$ cat src/rtl/loader_pkg.sv
// Shared types and constants for the disk-to-instruction-memory program loader.
package loader_pkg;

   // Sequencer states of the loader
   typedef enum logic [2:0] {
      S_IDLE,
      S_SETUP,
      S_STREAM,
      S_DRAIN,
      S_FINISH
   } state_t;

   // Which terminal pulse FINISH emits
   typedef enum logic [1:0] {
      ST_DONE,
      ST_ERROR,
      ST_ABORTED
   } status_t;

   // Supported disk read latency range, in cycles
   localparam int LAT_MIN = 1;
   localparam int LAT_MAX = 4;

   // Width of the transfer length and of the issue/write counters
   localparam int LEN_WIDTH = 16;

   // Keeps the valid pipe depth inside the range the disk can actually have
   function automatic int clamp_latency(input int lat);
      if (lat < LAT_MIN) begin
         return LAT_MIN;
      end
      if (lat > LAT_MAX) begin
         return LAT_MAX;
      end
      return lat;
   endfunction

endpackage

$ cat src/rtl/loader_pipe.sv
// Valid-bit delay line that tracks disk reads in flight, one stage per cycle of read latency.
module loader_pipe #(
   parameter int DEPTH = 1
) (
   input  logic clock,
   input  logic reset,
   input  logic flush,
   input  logic valid_in,
   output logic valid_out,
   output logic empty
);

   // chain[0] is the read issued this cycle, chain[DEPTH] is the read whose data is on hd_data now
   logic [DEPTH:0] chain;

   assign chain[0] = valid_in;

   genvar gi;
   generate
      for (gi = 0; gi < DEPTH; gi++) begin : g_stage
         logic stage_reg;

         // One delay stage; a flush drops every read still in flight
         always_ff @(posedge clock or negedge reset) begin
            if (!reset) begin
               stage_reg <= 1'b0;
            end else if (flush) begin
               stage_reg <= 1'b0;
            end else begin
               stage_reg <= chain[gi];
            end
         end

         assign chain[gi+1] = stage_reg;
      end
   endgenerate

   assign valid_out = chain[DEPTH];
   assign empty     = ~|chain[DEPTH:1];

endmodule

$ cat src/rtl/hd_im_loader.sv
// Copies a contiguous block of disk words into instruction memory while holding the CPU clock.
module hd_im_loader
   import loader_pkg::*;
#(
   parameter int DATA_WIDTH      = 32,
   parameter int HD_ADDR_WIDTH   = 10,
   parameter int IM_ADDR_WIDTH   = 10,
   parameter int HD_READ_LATENCY = 1
) (
   input  logic                  clock,
   input  logic                  reset,
   input  logic                  start,
   input  logic                  abort,
   input  logic [DATA_WIDTH-1:0] hd_base,
   input  logic [DATA_WIDTH-1:0] im_base,
   input  logic [15:0]           length,
   output logic [DATA_WIDTH-1:0] hd_addr,
   input  logic [DATA_WIDTH-1:0] hd_data,
   output logic [DATA_WIDTH-1:0] im_write_addr,
   output logic [DATA_WIDTH-1:0] im_write_data,
   output logic                  im_write,
   output logic                  busy,
   output logic                  cpu_hold,
   output logic                  done,
   output logic                  error,
   output logic                  aborted
);

   localparam int PIPE_DEPTH = clamp_latency(HD_READ_LATENCY);
   // Range sums are one bit wider than either operand so they can never wrap
   localparam int HD_SUM_W = ((HD_ADDR_WIDTH > LEN_WIDTH) ? HD_ADDR_WIDTH : LEN_WIDTH) + 1;
   localparam int IM_SUM_W = ((IM_ADDR_WIDTH > LEN_WIDTH) ? IM_ADDR_WIDTH : LEN_WIDTH) + 1;
   localparam logic [HD_SUM_W-1:0] HD_DEPTH = HD_SUM_W'(1) << HD_ADDR_WIDTH;
   localparam logic [IM_SUM_W-1:0] IM_DEPTH = IM_SUM_W'(1) << IM_ADDR_WIDTH;

   state_t                   state_reg, state_next;
   status_t                  status_reg, status_next;
   logic [HD_ADDR_WIDTH-1:0] hd_base_reg;
   logic [IM_ADDR_WIDTH-1:0] im_base_reg;
   logic [LEN_WIDTH-1:0]     len_reg;
   logic [LEN_WIDTH-1:0]     issue_cnt_reg;
   logic [LEN_WIDTH-1:0]     write_cnt_reg;
   logic                     im_write_reg;
   logic [IM_ADDR_WIDTH-1:0] im_addr_reg;
   logic [DATA_WIDTH-1:0]    im_data_reg;

   logic                     accept;
   logic                     active;
   logic                     moving;
   logic                     pipe_in;
   logic                     pipe_flush;
   logic                     pipe_out;
   logic                     pipe_empty;
   logic                     write_now;
   logic                     range_bad;
   logic [HD_SUM_W-1:0]      hd_sum;
   logic [IM_SUM_W-1:0]      im_sum;
   logic [HD_ADDR_WIDTH-1:0] hd_rd_addr;
   logic                     unused_bits;

   // Only the low address bits of the bases are meaningful
   assign unused_bits = ^{hd_base, im_base};

   // FINISH behaves like IDLE for a new request, so back-to-back transfers lose no cycle
   assign accept     = ((state_reg == S_IDLE) || (state_reg == S_FINISH)) && start;
   assign active     = (state_reg == S_SETUP) || (state_reg == S_STREAM) || (state_reg == S_DRAIN);
   assign moving     = (state_reg == S_STREAM) || (state_reg == S_DRAIN);
   assign pipe_in    = (state_reg == S_STREAM) && !abort;
   assign pipe_flush = active && abort;
   assign write_now  = pipe_out && moving && !abort;

   assign hd_sum    = HD_SUM_W'(hd_base_reg) + HD_SUM_W'(len_reg);
   assign im_sum    = IM_SUM_W'(im_base_reg) + IM_SUM_W'(len_reg);
   assign range_bad = (hd_sum > HD_DEPTH) || (im_sum > IM_DEPTH);

   assign hd_rd_addr = hd_base_reg + HD_ADDR_WIDTH'(issue_cnt_reg);

   loader_pipe #(
      .DEPTH(PIPE_DEPTH)
   ) u_pipe (
      .clock    (clock),
      .reset    (reset),
      .flush    (pipe_flush),
      .valid_in (pipe_in),
      .valid_out(pipe_out),
      .empty    (pipe_empty)
   );

   // State and terminal-status registers
   always_ff @(posedge clock or negedge reset) begin
      if (!reset) begin
         state_reg  <= S_IDLE;
         status_reg <= ST_DONE;
      end else begin
         state_reg  <= state_next;
         status_reg <= status_next;
      end
   end

   // Next-state logic; abort outranks every other exit from an active state
   always_comb begin
      state_next  = state_reg;
      status_next = status_reg;
      case (state_reg)
         S_IDLE, S_FINISH: begin
            if (start) begin
               state_next  = S_SETUP;
               status_next = ST_DONE;
            end else begin
               state_next = S_IDLE;
            end
         end
         S_SETUP: begin
            if (abort) begin
               state_next  = S_FINISH;
               status_next = ST_ABORTED;
            end else if (len_reg == '0) begin
               state_next  = S_FINISH;
               status_next = ST_DONE;
            end else if (range_bad) begin
               state_next  = S_FINISH;
               status_next = ST_ERROR;
            end else begin
               state_next = S_STREAM;
            end
         end
         S_STREAM: begin
            if (abort) begin
               state_next  = S_FINISH;
               status_next = ST_ABORTED;
            end else if (issue_cnt_reg == len_reg - LEN_WIDTH'(1)) begin
               state_next = S_DRAIN;
            end
         end
         S_DRAIN: begin
            if (abort) begin
               state_next  = S_FINISH;
               status_next = ST_ABORTED;
            end else if (pipe_empty && (write_cnt_reg == len_reg)) begin
               state_next  = S_FINISH;
               status_next = ST_DONE;
            end
         end
         default: begin
            state_next = S_IDLE;
         end
      endcase
   end

   // Request latch, read/write counters and the registered IM write port
   always_ff @(posedge clock or negedge reset) begin
      if (!reset) begin
         hd_base_reg   <= '0;
         im_base_reg   <= '0;
         len_reg       <= '0;
         issue_cnt_reg <= '0;
         write_cnt_reg <= '0;
         im_write_reg  <= 1'b0;
         im_addr_reg   <= '0;
         im_data_reg   <= '0;
      end else begin
         im_write_reg <= write_now;
         if (accept) begin
            hd_base_reg   <= hd_base[HD_ADDR_WIDTH-1:0];
            im_base_reg   <= im_base[IM_ADDR_WIDTH-1:0];
            len_reg       <= length;
            issue_cnt_reg <= '0;
            write_cnt_reg <= '0;
         end
         if ((state_reg == S_STREAM) && !abort) begin
            issue_cnt_reg <= issue_cnt_reg + LEN_WIDTH'(1);
         end
         if (write_now) begin
            im_data_reg   <= hd_data;
            im_addr_reg   <= im_base_reg + IM_ADDR_WIDTH'(write_cnt_reg);
            write_cnt_reg <= write_cnt_reg + LEN_WIDTH'(1);
         end
      end
   end

   assign hd_addr       = DATA_WIDTH'(hd_rd_addr);
   assign im_write_addr = DATA_WIDTH'(im_addr_reg);
   assign im_write_data = im_data_reg;
   assign im_write      = im_write_reg;
   assign busy          = active;
   assign cpu_hold      = active;
   assign done          = (state_reg == S_FINISH) && (status_reg == ST_DONE);
   assign error         = (state_reg == S_FINISH) && (status_reg == ST_ERROR);
   assign aborted       = (state_reg == S_FINISH) && (status_reg == ST_ABORTED);

endmodule

$ cat config.mk
export PLATFORM = ihp-sg13g2
export DESIGN_NAME = hd_im_loader
export DESIGN_NICKNAME = d
export VERILOG_FILES = /design/src/rtl/loader_pkg.sv /design/src/rtl/loader_pipe.sv /design/src/rtl/hd_im_loader.sv
export SDC_FILE = /design/constraint.sdc
export NUM_CORES = 1
export LEC_CHECK = 0
export BUFFER_PORTS_ARGS = -buffer_cell sg13g2_buf_4
export CAP_MARGIN = 10
export CORE_MARGIN = 20
export CORE_UTILIZATION = 29
export DETAILED_ROUTE_END_ITERATION = 6
export HOLD_SLACK_MARGIN = 0.12
export PLACE_DENSITY = 0.49
export SYNTH_ARGS = -nofsm -noshare
export SYNTH_HDL_FRONTEND = slang
export SYNTH_SLANG_ARGS = --single-unit
$ cat constraint.sdc
create_clock -name clock -period 2.05 [get_ports clock]
set_input_delay 0.41 -clock clock [delete_from_list [all_inputs] [get_ports clock]]
set_output_delay 0.41 -clock clock [all_outputs]
set_load 0.02 [all_outputs]
==> results of run 1 <==
[layer usage]
| metal | share of wire | global-route usage | vias up |
|---|---|---|---|
| Metal5 | 0 | 0 | - |
| Metal1 | - | - | 3613 |
| Metal2 | 0.50 | 0.142 | 3007 |
| Metal3 | 0.48 | 0.108 | 91 |
| Metal4 | 0.017 | 0.0000633 | 0 |
[through the flow]
stage	power [W]	TNS (ns)	area, um^2
5_1_grt	0.00808	-1.42	17800
3_5_place_dp	0.00449	0	16000
4_1_cts	0.00778	-0.799	17700
6_report	0.00776	-0.673	17800
3_3_place_gp	0.00448	0	16000
2_1_floorplan	0.00416	0	14400
[report_power, final]
group          total, W  switching [W]  internal [W]
registers       0.00335       0.000130       0.00322
logic           0.00114       0.000615      0.000521
clock network   0.00327       0.000945       0.00233
[worst max path at each step]
stage | to | slack, ns | cells past startpoint
final | hd_addr[8] | -0.19 | 11
after floorplan | hd_addr[9] | 0.16 | 11
after global placement | state_reg[2] | 0.06 | 13
after CTS | hd_addr[8] | -0.20 | 12
after global routing | hd_addr[8] | -0.33 | 11
after detailed placement | state_reg[2] | 0.05 | 13
[cell type report]
class	count	area [um^2]	share of cell area
timing repair buffer	271	2970	0.167
clock buffer	49	1500	0.0847
multi-input combinational	631	6950	0.391
inverter	39	212	0.0120
sequential	117	5740	0.323
tie	44	319	0.0180
clock inverter	11	59.9	0.00337
[tightest hold or removal path, delay by kind of cell]
family / cells / cell delay [ns]
AND/OR/NAND/NOR: 1 / 0.03
AO/OA/AOI/OAI: 1 / 0.03
buffers and inverters: 1 / 0.06
[synth_stat cells (9+ instances only)]
cell | number | area [um^2]
mux2_1 | 64 | 1160
nand4_1 | 14 | 152
o21ai_1 | 94 | 853
inv_1 | 39 | 212
nand2_1 | 67 | 486
a221oi_1 | 10 | 145
nor2_1 | 49 | 356
dfrbpq_1 | 117 | 5730
nand3_1 | 39 | 354
xor2_1 | 41 | 595
buf_1 | 97 | 704
a21o_1 | 14 | 178
xnor2_1 | 46 | 668
or2_1 | 15 | 136
a22oi_1 | 20 | 217
a21oi_1 | 49 | 445
nor2b_1 | 11 | 99.8
nor3_1 | 22 | 200
buf_2 | 23 | 209
buf_4 | 9 | 131
nand2b_1 | 14 | 127
and2_1 | 20 | 181
[logic make-up after synthesis]
logic type      Yosys count
compound gates          188
xor+xnor                 87
buf+inv                 175
flops                   117
mux                      64
other cells               1
simple gates            292
[timing repair]
action,in CTS,in global routing
setup buffers,17,10
gates resized for setup,7,13
pin swaps,8,15
endpoints found under the setup margin,5,13
cloned,0,0
==> impl_metrics.ini, run 1 <==
[critical_path]
start_kind = register
critical-path-max-stage-delay_ns = 0.22
cp_slowest_cell = a221oi_1
cp_top_family = compound AO/OA/AOI/OAI gates
critical_path_arrival_ns = 1.83
cp_cell_sequence = a21o_1 > a221oi_1 > a221oi_1 > o21ai_1 > a21oi_1 > a21oi_2 > nor2b_1 > o21ai_1 > buf_1 > xnor2_1 > buf_4
reg2reg_slack_ns = 0.14
timing.rr.end = state_reg[2]
setup.worst_path.end_class = primary output
cp_max_fo = 3
r2r_start = hd_base_reg[0]
critPathKind = reg2out
path_buf_inv = 2
worst_r2r_path_depth = 13
cp-startpoint = hd_base_reg[0]
crit_required_ns = 1.64

[power]
ir_drop_mv = 6.54
p_per_area_mw_per_mm2 = 437
leakage_nw = 1980

[final_layout]
n_antenna_cell = 0
drive_gt1_frac = 0.193
layout_common_cells = 132 x buf_4, 120 x buf_1, 110 x dfrbpq_1
largest_register_ffs = 32
fill_cells = 3014
fin_util = 0.374
area_growth_syn_to_layout_pct = 25.9
fin_nets = 1269
final_common_cell = buf_4
fin_cells = 1162

[sta]
setup_violations = 6
fin_crit_sh = 1.09
setup_ws_ns = -0.191
max_slew_margin = 0.851
clock.fmax_mhz = 446
hold_viol = 0
worstMarginPinSlew_ns = 0.375
clock_skew_ns = 0.0150
whs_ns = 0.205
rsz0062_at_grt = true
fin_crit_ns = 2.24
finalMaxSlewViolations = 0
drv_fanout = 1

[yosys]
yosys.area_share.simple = 0.187
yosysSeqAreaShare = 0.406
yosysWarnings = 1
synth_seq_cells = 117
synth_compound_area_frac = 0.131
synth_xor_area_frac = 0.0896
netlist_area_mm2 = 0.0141
synthMuxAreaShare = 0.0824
synth_cell_types = 37
synth_flop_cell = dfrbpq_1
synthCells = 924
postSynthAreaPerCell_um2 = 15.3
synth_comb_area_leader = simple AND/OR/NAND/NOR gates

[die]
num_io_pins = 218
core_mm2 = 0.0475
die-area_mm2 = 0.0679
start_util = 0.297
fp.dieH_um = 261
nWellTaps = 0
num_rows = 57
dieWidth_um = 261

[clock_tree]
clk_pin_slew_ns = 0.02
clock_path_buffers = 3
cts_buffers = 49
cts.sinks = 117
cts_tree = done
ctsRootBufferMaster = buf_8
cts.htree.levels = 5
clkLatencyLatePin_ns = 0.38
postCtsHoldBufs = 0

[place]
place_congestion = 0.545
placed_cells = 1078
io_buffer_count = 129
dp_slack_ns = 0.0452
hpwl_um = 25300

[global_route]
grt_max_degree = 17
grtUsageTotal = 0.0619
grt_overflow = 0
grt_pass1_vias = 7036
grt_antenna_before_repair = 0
grt_first_pass_wirelength_um = 48900

[drt]
drtIter0Drc = 230
route.metal4.wl_um = 535
drc = 0
num_vias = 6711
drt-total-wl_um = 32000
metal2_length_um = 16000
postRouteAntennaNets = 0
first_pass_iters = 4
detail_route.wl_per_cell_um = 27.5
viasPerCell = 5.78
wl_metal3_um = 15400

[run]
drv_cap = 0

[hold_path]
hold_class = in2reg
hold-path-cell-count = 3
hold_path_end = len_reg[8]
min_from = length[8]

[outcome]
violations = fanout limit, setup timing
outcome = complete, but fails checks
(Power assumes the default switching activity.)
==> inputs of run 2 (changes only) <==
--- a/config.mk
+++ b/config.mk
@@ -5,13 +5,13 @@
 export SDC_FILE = /design/constraint.sdc
 export NUM_CORES = 1
 export LEC_CHECK = 0
-export BUFFER_PORTS_ARGS = -buffer_cell sg13g2_buf_4
 export CAP_MARGIN = 10
 export CORE_MARGIN = 20
 export CORE_UTILIZATION = 29
 export DETAILED_ROUTE_END_ITERATION = 6
+export DONT_BUFFER_PORTS = 1
 export HOLD_SLACK_MARGIN = 0.12
-export PLACE_DENSITY = 0.49
+export PLACE_DENSITY = 0.44
 export SYNTH_ARGS = -nofsm -noshare
 export SYNTH_HDL_FRONTEND = slang
 export SYNTH_SLANG_ARGS = --single-unit
==> impl_metrics.ini, run 2 (same netlist as run 1, synthesis figures left out) <==
[drt]
first_pass_iters = 4
detail_route.wl_per_cell_um = 30.3
drc = 0
drtIter0Drc = 254
postRouteAntennaNets = 0
drt-total-wl_um = 31200
viasPerCell = 6.08
num_vias = 6257

[outcome]
outcome = complete, but fails checks
violations = fanout limit, setup timing

[critical_path]
critPathKind = reg2out
critical-path-max-stage-delay_ns = 0.22
setup.worst_path.end_class = primary output
critical_path_arrival_ns = 1.85
start_kind = register
cp_cell_sequence = a21o_1 > a221oi_1 > a221oi_1 > o21ai_1 > a21oi_2 > a21oi_2 > nor2b_1 > o21ai_1 > o21ai_1 > xnor2_1 > buf_8
cp_max_fo = 3
crit_required_ns = 1.64
worst_path_most_repeated_cell = o21ai_1
cp_slowest_cell = a221oi_1

[place]
placed_cells = 928
hpwl_um = 23500
io_buffer_count = 0
place_congestion = 0.532
dp_slack_ns = 0.0613

[final_layout]
n_antenna_cell = 0
drive_gt1_frac = 0.0952
layout_common_cells = 111 x dfrbpq_1, 106 x buf_1, 94 x o21ai_1
largest_register_ffs = 32
final_common_cell = dfrbpq_1
fin_nets = 1136
area_growth_syn_to_layout_pct = 13.2
fill_cells = 3117
fin_cells = 1029

[global_route]
grtUsageTotal = 0.0598
grt_first_pass_wirelength_um = 46900
grt_antenna_before_repair = 0
grt_pass1_vias = 6438
grt_max_degree = 118
grt_overflow = 0

[die]
nWellTaps = 0
num_rows = 57
dieWidth_um = 261
die-area_mm2 = 0.0679
core_mm2 = 0.0475
num_io_pins = 218
start_util = 0.297
fp.dieH_um = 261

[power]
p_clk_frac = 0.428
internal_power_w = 0.00599
leakage_nw = 2050
p_per_area_mw_per_mm2 = 478
p_sw_w = 0.00164
power.share.sequential = 0.439
ir_drop_mv = 10.4
p_total_w = 0.00763
sw_frac_of_total = 0.215
power_frac_comb = 0.133

[hold_path]
hold_class = in2reg

[sta]
max_slew_margin = 0.856
drv_fanout = 1
setup_tns_ns = -0.564
setup_ws_ns = -0.208
hold_viol = 0
finalMaxSlewViolations = 0
fin_crit_ns = 2.26
clock_skew_ns = 0.0137
rsz0062_at_grt = true
clock.fmax_mhz = 443
fin_crit_sh = 1.10
setup_violations = 5
worstMarginPinSlew_ns = 0.360

[clock_tree]
cts_tree = done
clkLatencyLatePin_ns = 0.37
clk_pin_slew_ns = 0.03
cts_buffers = 49
ctsRootBufferMaster = buf_8
cts.sinks = 117
cts.htree.levels = 5
clock_path_buffers = 3

[run]
drv_cap = 0
==> run 2: cell types whose count changed in the layout (fill, tap and decap cells not counted), sizes merged <==
cell / before / now
buf: 320 / 178
dlygate4sd3: 0 / 9
==> run 2: layout make-up <==
type | count | area [um^2] | area share
multi-input combinational | 631 | 6970 | 0.436
sequential | 117 | 5740 | 0.360
clock buffer | 49 | 1500 | 0.0942
timing repair buffer | 138 | 1160 | 0.0729
tie | 44 | 319 | 0.0200
inverter | 39 | 212 | 0.0133
clock inverter | 11 | 59.9 | 0.00375
==> run 2: routing by layer <==
metal	track usage	routed length [um]	vias to the layer above
Metal1	-	-	3330
Metal5	0	8	-
Metal4	0	277	2
Metal3	0.101	14600	60
Metal2	0.142	16300	2865
==> run 2: final timing paths <==
kind | startpoint | endpoint | slack [ns] | cells past startpoint
max | hd_base_reg[0] | hd_addr[9] | -0.21 | 11
min | length[3] | len_reg[3] | 0.15 | 2
max reg2reg | len_reg[7] | status_reg[1] | 0.16 | 11
min reg2reg | issue_cnt_reg[12] | issue_cnt_reg[12] | 0.31 | 1
max in group asynchronous | reset | im_write_data[13] | 1.76 | 0
min in group asynchronous | reset | len_reg[12] | 0.18 | 0
==> run 2: worst max-delay path: cells and delay by family, from the launching register on <==
kind	cells	cell delay, ns
xor gates and xnor gates	1	0.12
AOI/OAI and AO/OA	8	1.01
DFF	1	0.19
and+or+nand+nor	1	0.05
buffers and inverters	1	0.11
==> run 2: power groups by stage <==
stage / logic, W / registers [W] / clock network, W
floorplan: 0.000895 / 0.00326 / 0
global placement: 0.000964 / 0.00337 / 0
detailed placement: 0.000964 / 0.00337 / 0
CTS: 0.000974 / 0.00335 / 0.00333
global route: 0.00112 / 0.00337 / 0.00344
finish: 0.00101 / 0.00335 / 0.00327
==> run 2: through the flow <==
stage / utilization / hold WS (ns) / instance area (um^2)
2_1_floorplan: - / 0.280 / 14400
3_3_place_gp: 0.294 / 0.291 / 14000
3_5_place_dp: 0.294 / 0.302 / 14000
4_1_cts: 0.331 / 0.121 / 15700
5_1_grt: 0.336 / 0.122 / 16000
6_report: 0.336 / 0.147 / 16000
==> run 2: timing repair <==
item	CTS	global route
cloned	0	0
setup buffers	32	16
endpoints found under the setup margin	5	14
hold buffers	2	7
endpoints found under the hold margin	2	7
resized for setup	7	13
pin swaps	13	26
==> inputs of run 3 (changes only) <==
--- a/config.mk
+++ b/config.mk
@@ -5,6 +5,7 @@
 export SDC_FILE = /design/constraint.sdc
 export NUM_CORES = 1
 export LEC_CHECK = 0
+export ABC_AREA = 1
 export CAP_MARGIN = 10
 export CORE_MARGIN = 20
 export CORE_UTILIZATION = 29
==> impl_metrics.ini, run 3 <==
[sta]
hold_viol = 0
fin_crit_sh = 1.10
clock_skew_ns = 0.0177
rsz0062_at_grt = true
clock.fmax_mhz = 444
fin_crit_ns = 2.25
setup_ws_ns = -0.202
finalMaxSlewViolations = 0
setup_violations = 3
drv_fanout = 1
max_slew_margin = 0.819
worstMarginPinSlew_ns = 0.454
setup_tns_ns = -0.447

[drt]
wl_metal3_um = 13300
detail_route.wl_per_cell_um = 27.6
viasPerCell = 5.62
postRouteAntennaNets = 0
top_layer_used = Metal4
first_pass_iters = 4
route.metal4.wl_um = 294
metal2_length_um = 14600
drt-total-wl_um = 28200
num_vias = 5734
drc = 0
drtIter0Drc = 190

[clock_tree]
cts_tree = done
cts.sinks = 117
clk_pin_slew_ns = 0.02
clock_path_buffers = 3
cts_buffers = 49
cts.htree.levels = 5
ctsRootBufferMaster = buf_8
clkLatencyLatePin_ns = 0.37

[power]
p_sw_w = 0.00163
power_frac_comb = 0.114
ir_drop_mv = 13.3
internal_power_w = 0.00595
sw_frac_of_total = 0.215
p_per_area_mw_per_mm2 = 505
p_clk_frac = 0.432
p_total_w = 0.00758
leakage_nw = 1890
power.share.sequential = 0.454

[final_layout]
final_common_cell = nand2_1
layout_common_cells = 126 x nand2_1, 111 x dfrbpq_1, 108 x nor2_1
n_antenna_cell = 0
drive_gt1_frac = 0.131
largest_register_ffs = 32
area_growth_syn_to_layout_pct = 15.1
fin_cells = 1021
fin_util = 0.341
fin_nets = 1128
fill_cells = 2900

[yosys]
yosysWarnings = 1
synth_cell_types = 35
post-synth-top-count-cell = nand2_1
yosysSeqAreaShare = 0.440
postSynthAreaPerCell_um2 = 14.2
netlist.area_leader.share = 0.440
synth_top_cell_by_area = dfrbpq_1
synthCells = 916
synth_seq_cells = 117
synth_area_leaders = dfrbpq_1 44%, nand2_1 7.5%, nor2_1 6.2%
netlist_area_mm2 = 0.0130
netlist_top_cells_count = 135 x nand2_1, 117 x dfrbpq_1, 112 x nor2_1, 92 x inv_1, 84 x a21oi_1
synth_flop_cell = dfrbpq_1

[place]
placed_cells = 936
place_congestion = 0.563
dp_slack_ns = 0.00593
hpwl_um = 21800
io_buffer_count = 0

[die]
num_rows = 55
fp.dieH_um = 252
dieWidth_um = 252
die-area_mm2 = 0.0635
num_io_pins = 218
nWellTaps = 0
core_mm2 = 0.0440
start_util = 0.296

[outcome]
outcome = complete, but fails checks
violations = fanout limit, setup timing

[global_route]
grt_overflow = 0
grt_max_degree = 118
grt_antenna_before_repair = 0
grtUsageTotal = 0.0588
grt_first_pass_wirelength_um = 42800
grt_pass1_vias = 5959

[critical_path]
critical_path_arrival_ns = 1.84
critPathKind = reg2out
crit_required_ns = 1.64
start_kind = register
cp_max_fo = 4
setup.worst_path.end_class = primary output

[run]
drv_cap = 0

[hold_path]
hold_class = in2async
-- run 3: metal layers --
layer / vias to the layer above / track usage
Metal5: - / 0
Metal1: 3141 / -
Metal3: 45 / 0.101
Metal4: 0 / 0.000611
Metal2: 2548 / 0.137
-- run 3: logic make-up after synthesis --
family,synth area share
XOR/XNOR,0.0724
flip-flops,0.440
other,0.000557
multiplexers,0.0571
AND/OR/NAND/NOR,0.239
buffers and inverters,0.0974
AO/OA/AOI/OAI,0.0941
-- run 3: power by group through the flow --
stage	Sequential [W]	Combinational, W	Clock, W
floorplan	0.00339	0.000739	0
global placement	0.00346	0.000828	0
detailed placement	0.00347	0.000831	0
CTS	0.00344	0.000844	0.00332
global route	0.00347	0.000981	0.00344
finish	0.00344	0.000865	0.00327
-- run 3: worst paths after layout --
| path | from | end | slack (ns) | cells past startpoint |
|---|---|---|---|---|
| worst max-delay path | issue_cnt_reg[1] | hd_addr[9] | -0.20 | 18 |
| worst min-delay path | reset | im_write_data[25] | 0.15 | 0 |
| worst max register to register | hd_base_reg[0] | status_reg[0] | 0.05 | 19 |
| worst min register to register | status_reg[1] | status_reg[1] | 0.29 | 2 |
| max in group asynchronous | reset | len_reg[12] | 1.82 | 0 |
| min in group clock | im_base[0] | im_base_reg[0] | 0.16 | 2 |
-- run 3: worst max-delay path, stage by stage, from the launching register on --
cell and delay (ns):
dfrbpq_2 0.19, xor2_1 0.12, nand2b_1 0.07, o21ai_1 0.06, nand2_1 0.08, o21ai_1 0.06
nand2_1 0.09, nand2_2 0.05, inv_2 0.03, a21oi_2 0.07, nand2_2 0.06, nand2_2 0.04
inv_2 0.03, a21oi_2 0.07, nand2_2 0.05, o21ai_1 0.06, o21ai_1 0.09, xnor2_1 0.13
buf_8 0.11
-- run 3: what timing repair did --
| action | CTS | global route |
|---|---|---|
| cloned | 0 | 0 |
| hold buffers | 0 | 7 |
| resized for setup | 10 | 18 |
| endpoints found under the setup margin | 4 | 16 |
| pin swaps | 4 | 15 |
| setup buffers | 14 | 12 |
| endpoints found under the hold margin | 0 | 7 |
-- run 3: metrics by stage --
stage	hold slack, ns	area [um^2]
floorplan	0.273	13300
global placement	0.292	13100
detailed placement	0.292	13100
CTS	0.132	14800
global route	0.121	15000
finish	0.152	15000
-- run 3: cell type report --
class                           count  area [um^2]  area share
Multi-Input combinational cell    616         6090       0.406
Clock buffer                       49         1500       0.100
Clock inverter                     11         59.9     0.00399
Sequential cell                   117         5740       0.383
Timing Repair Buffer               86          744      0.0496
Inverter                           98          548      0.0365
Tie cell                           44          319      0.0213
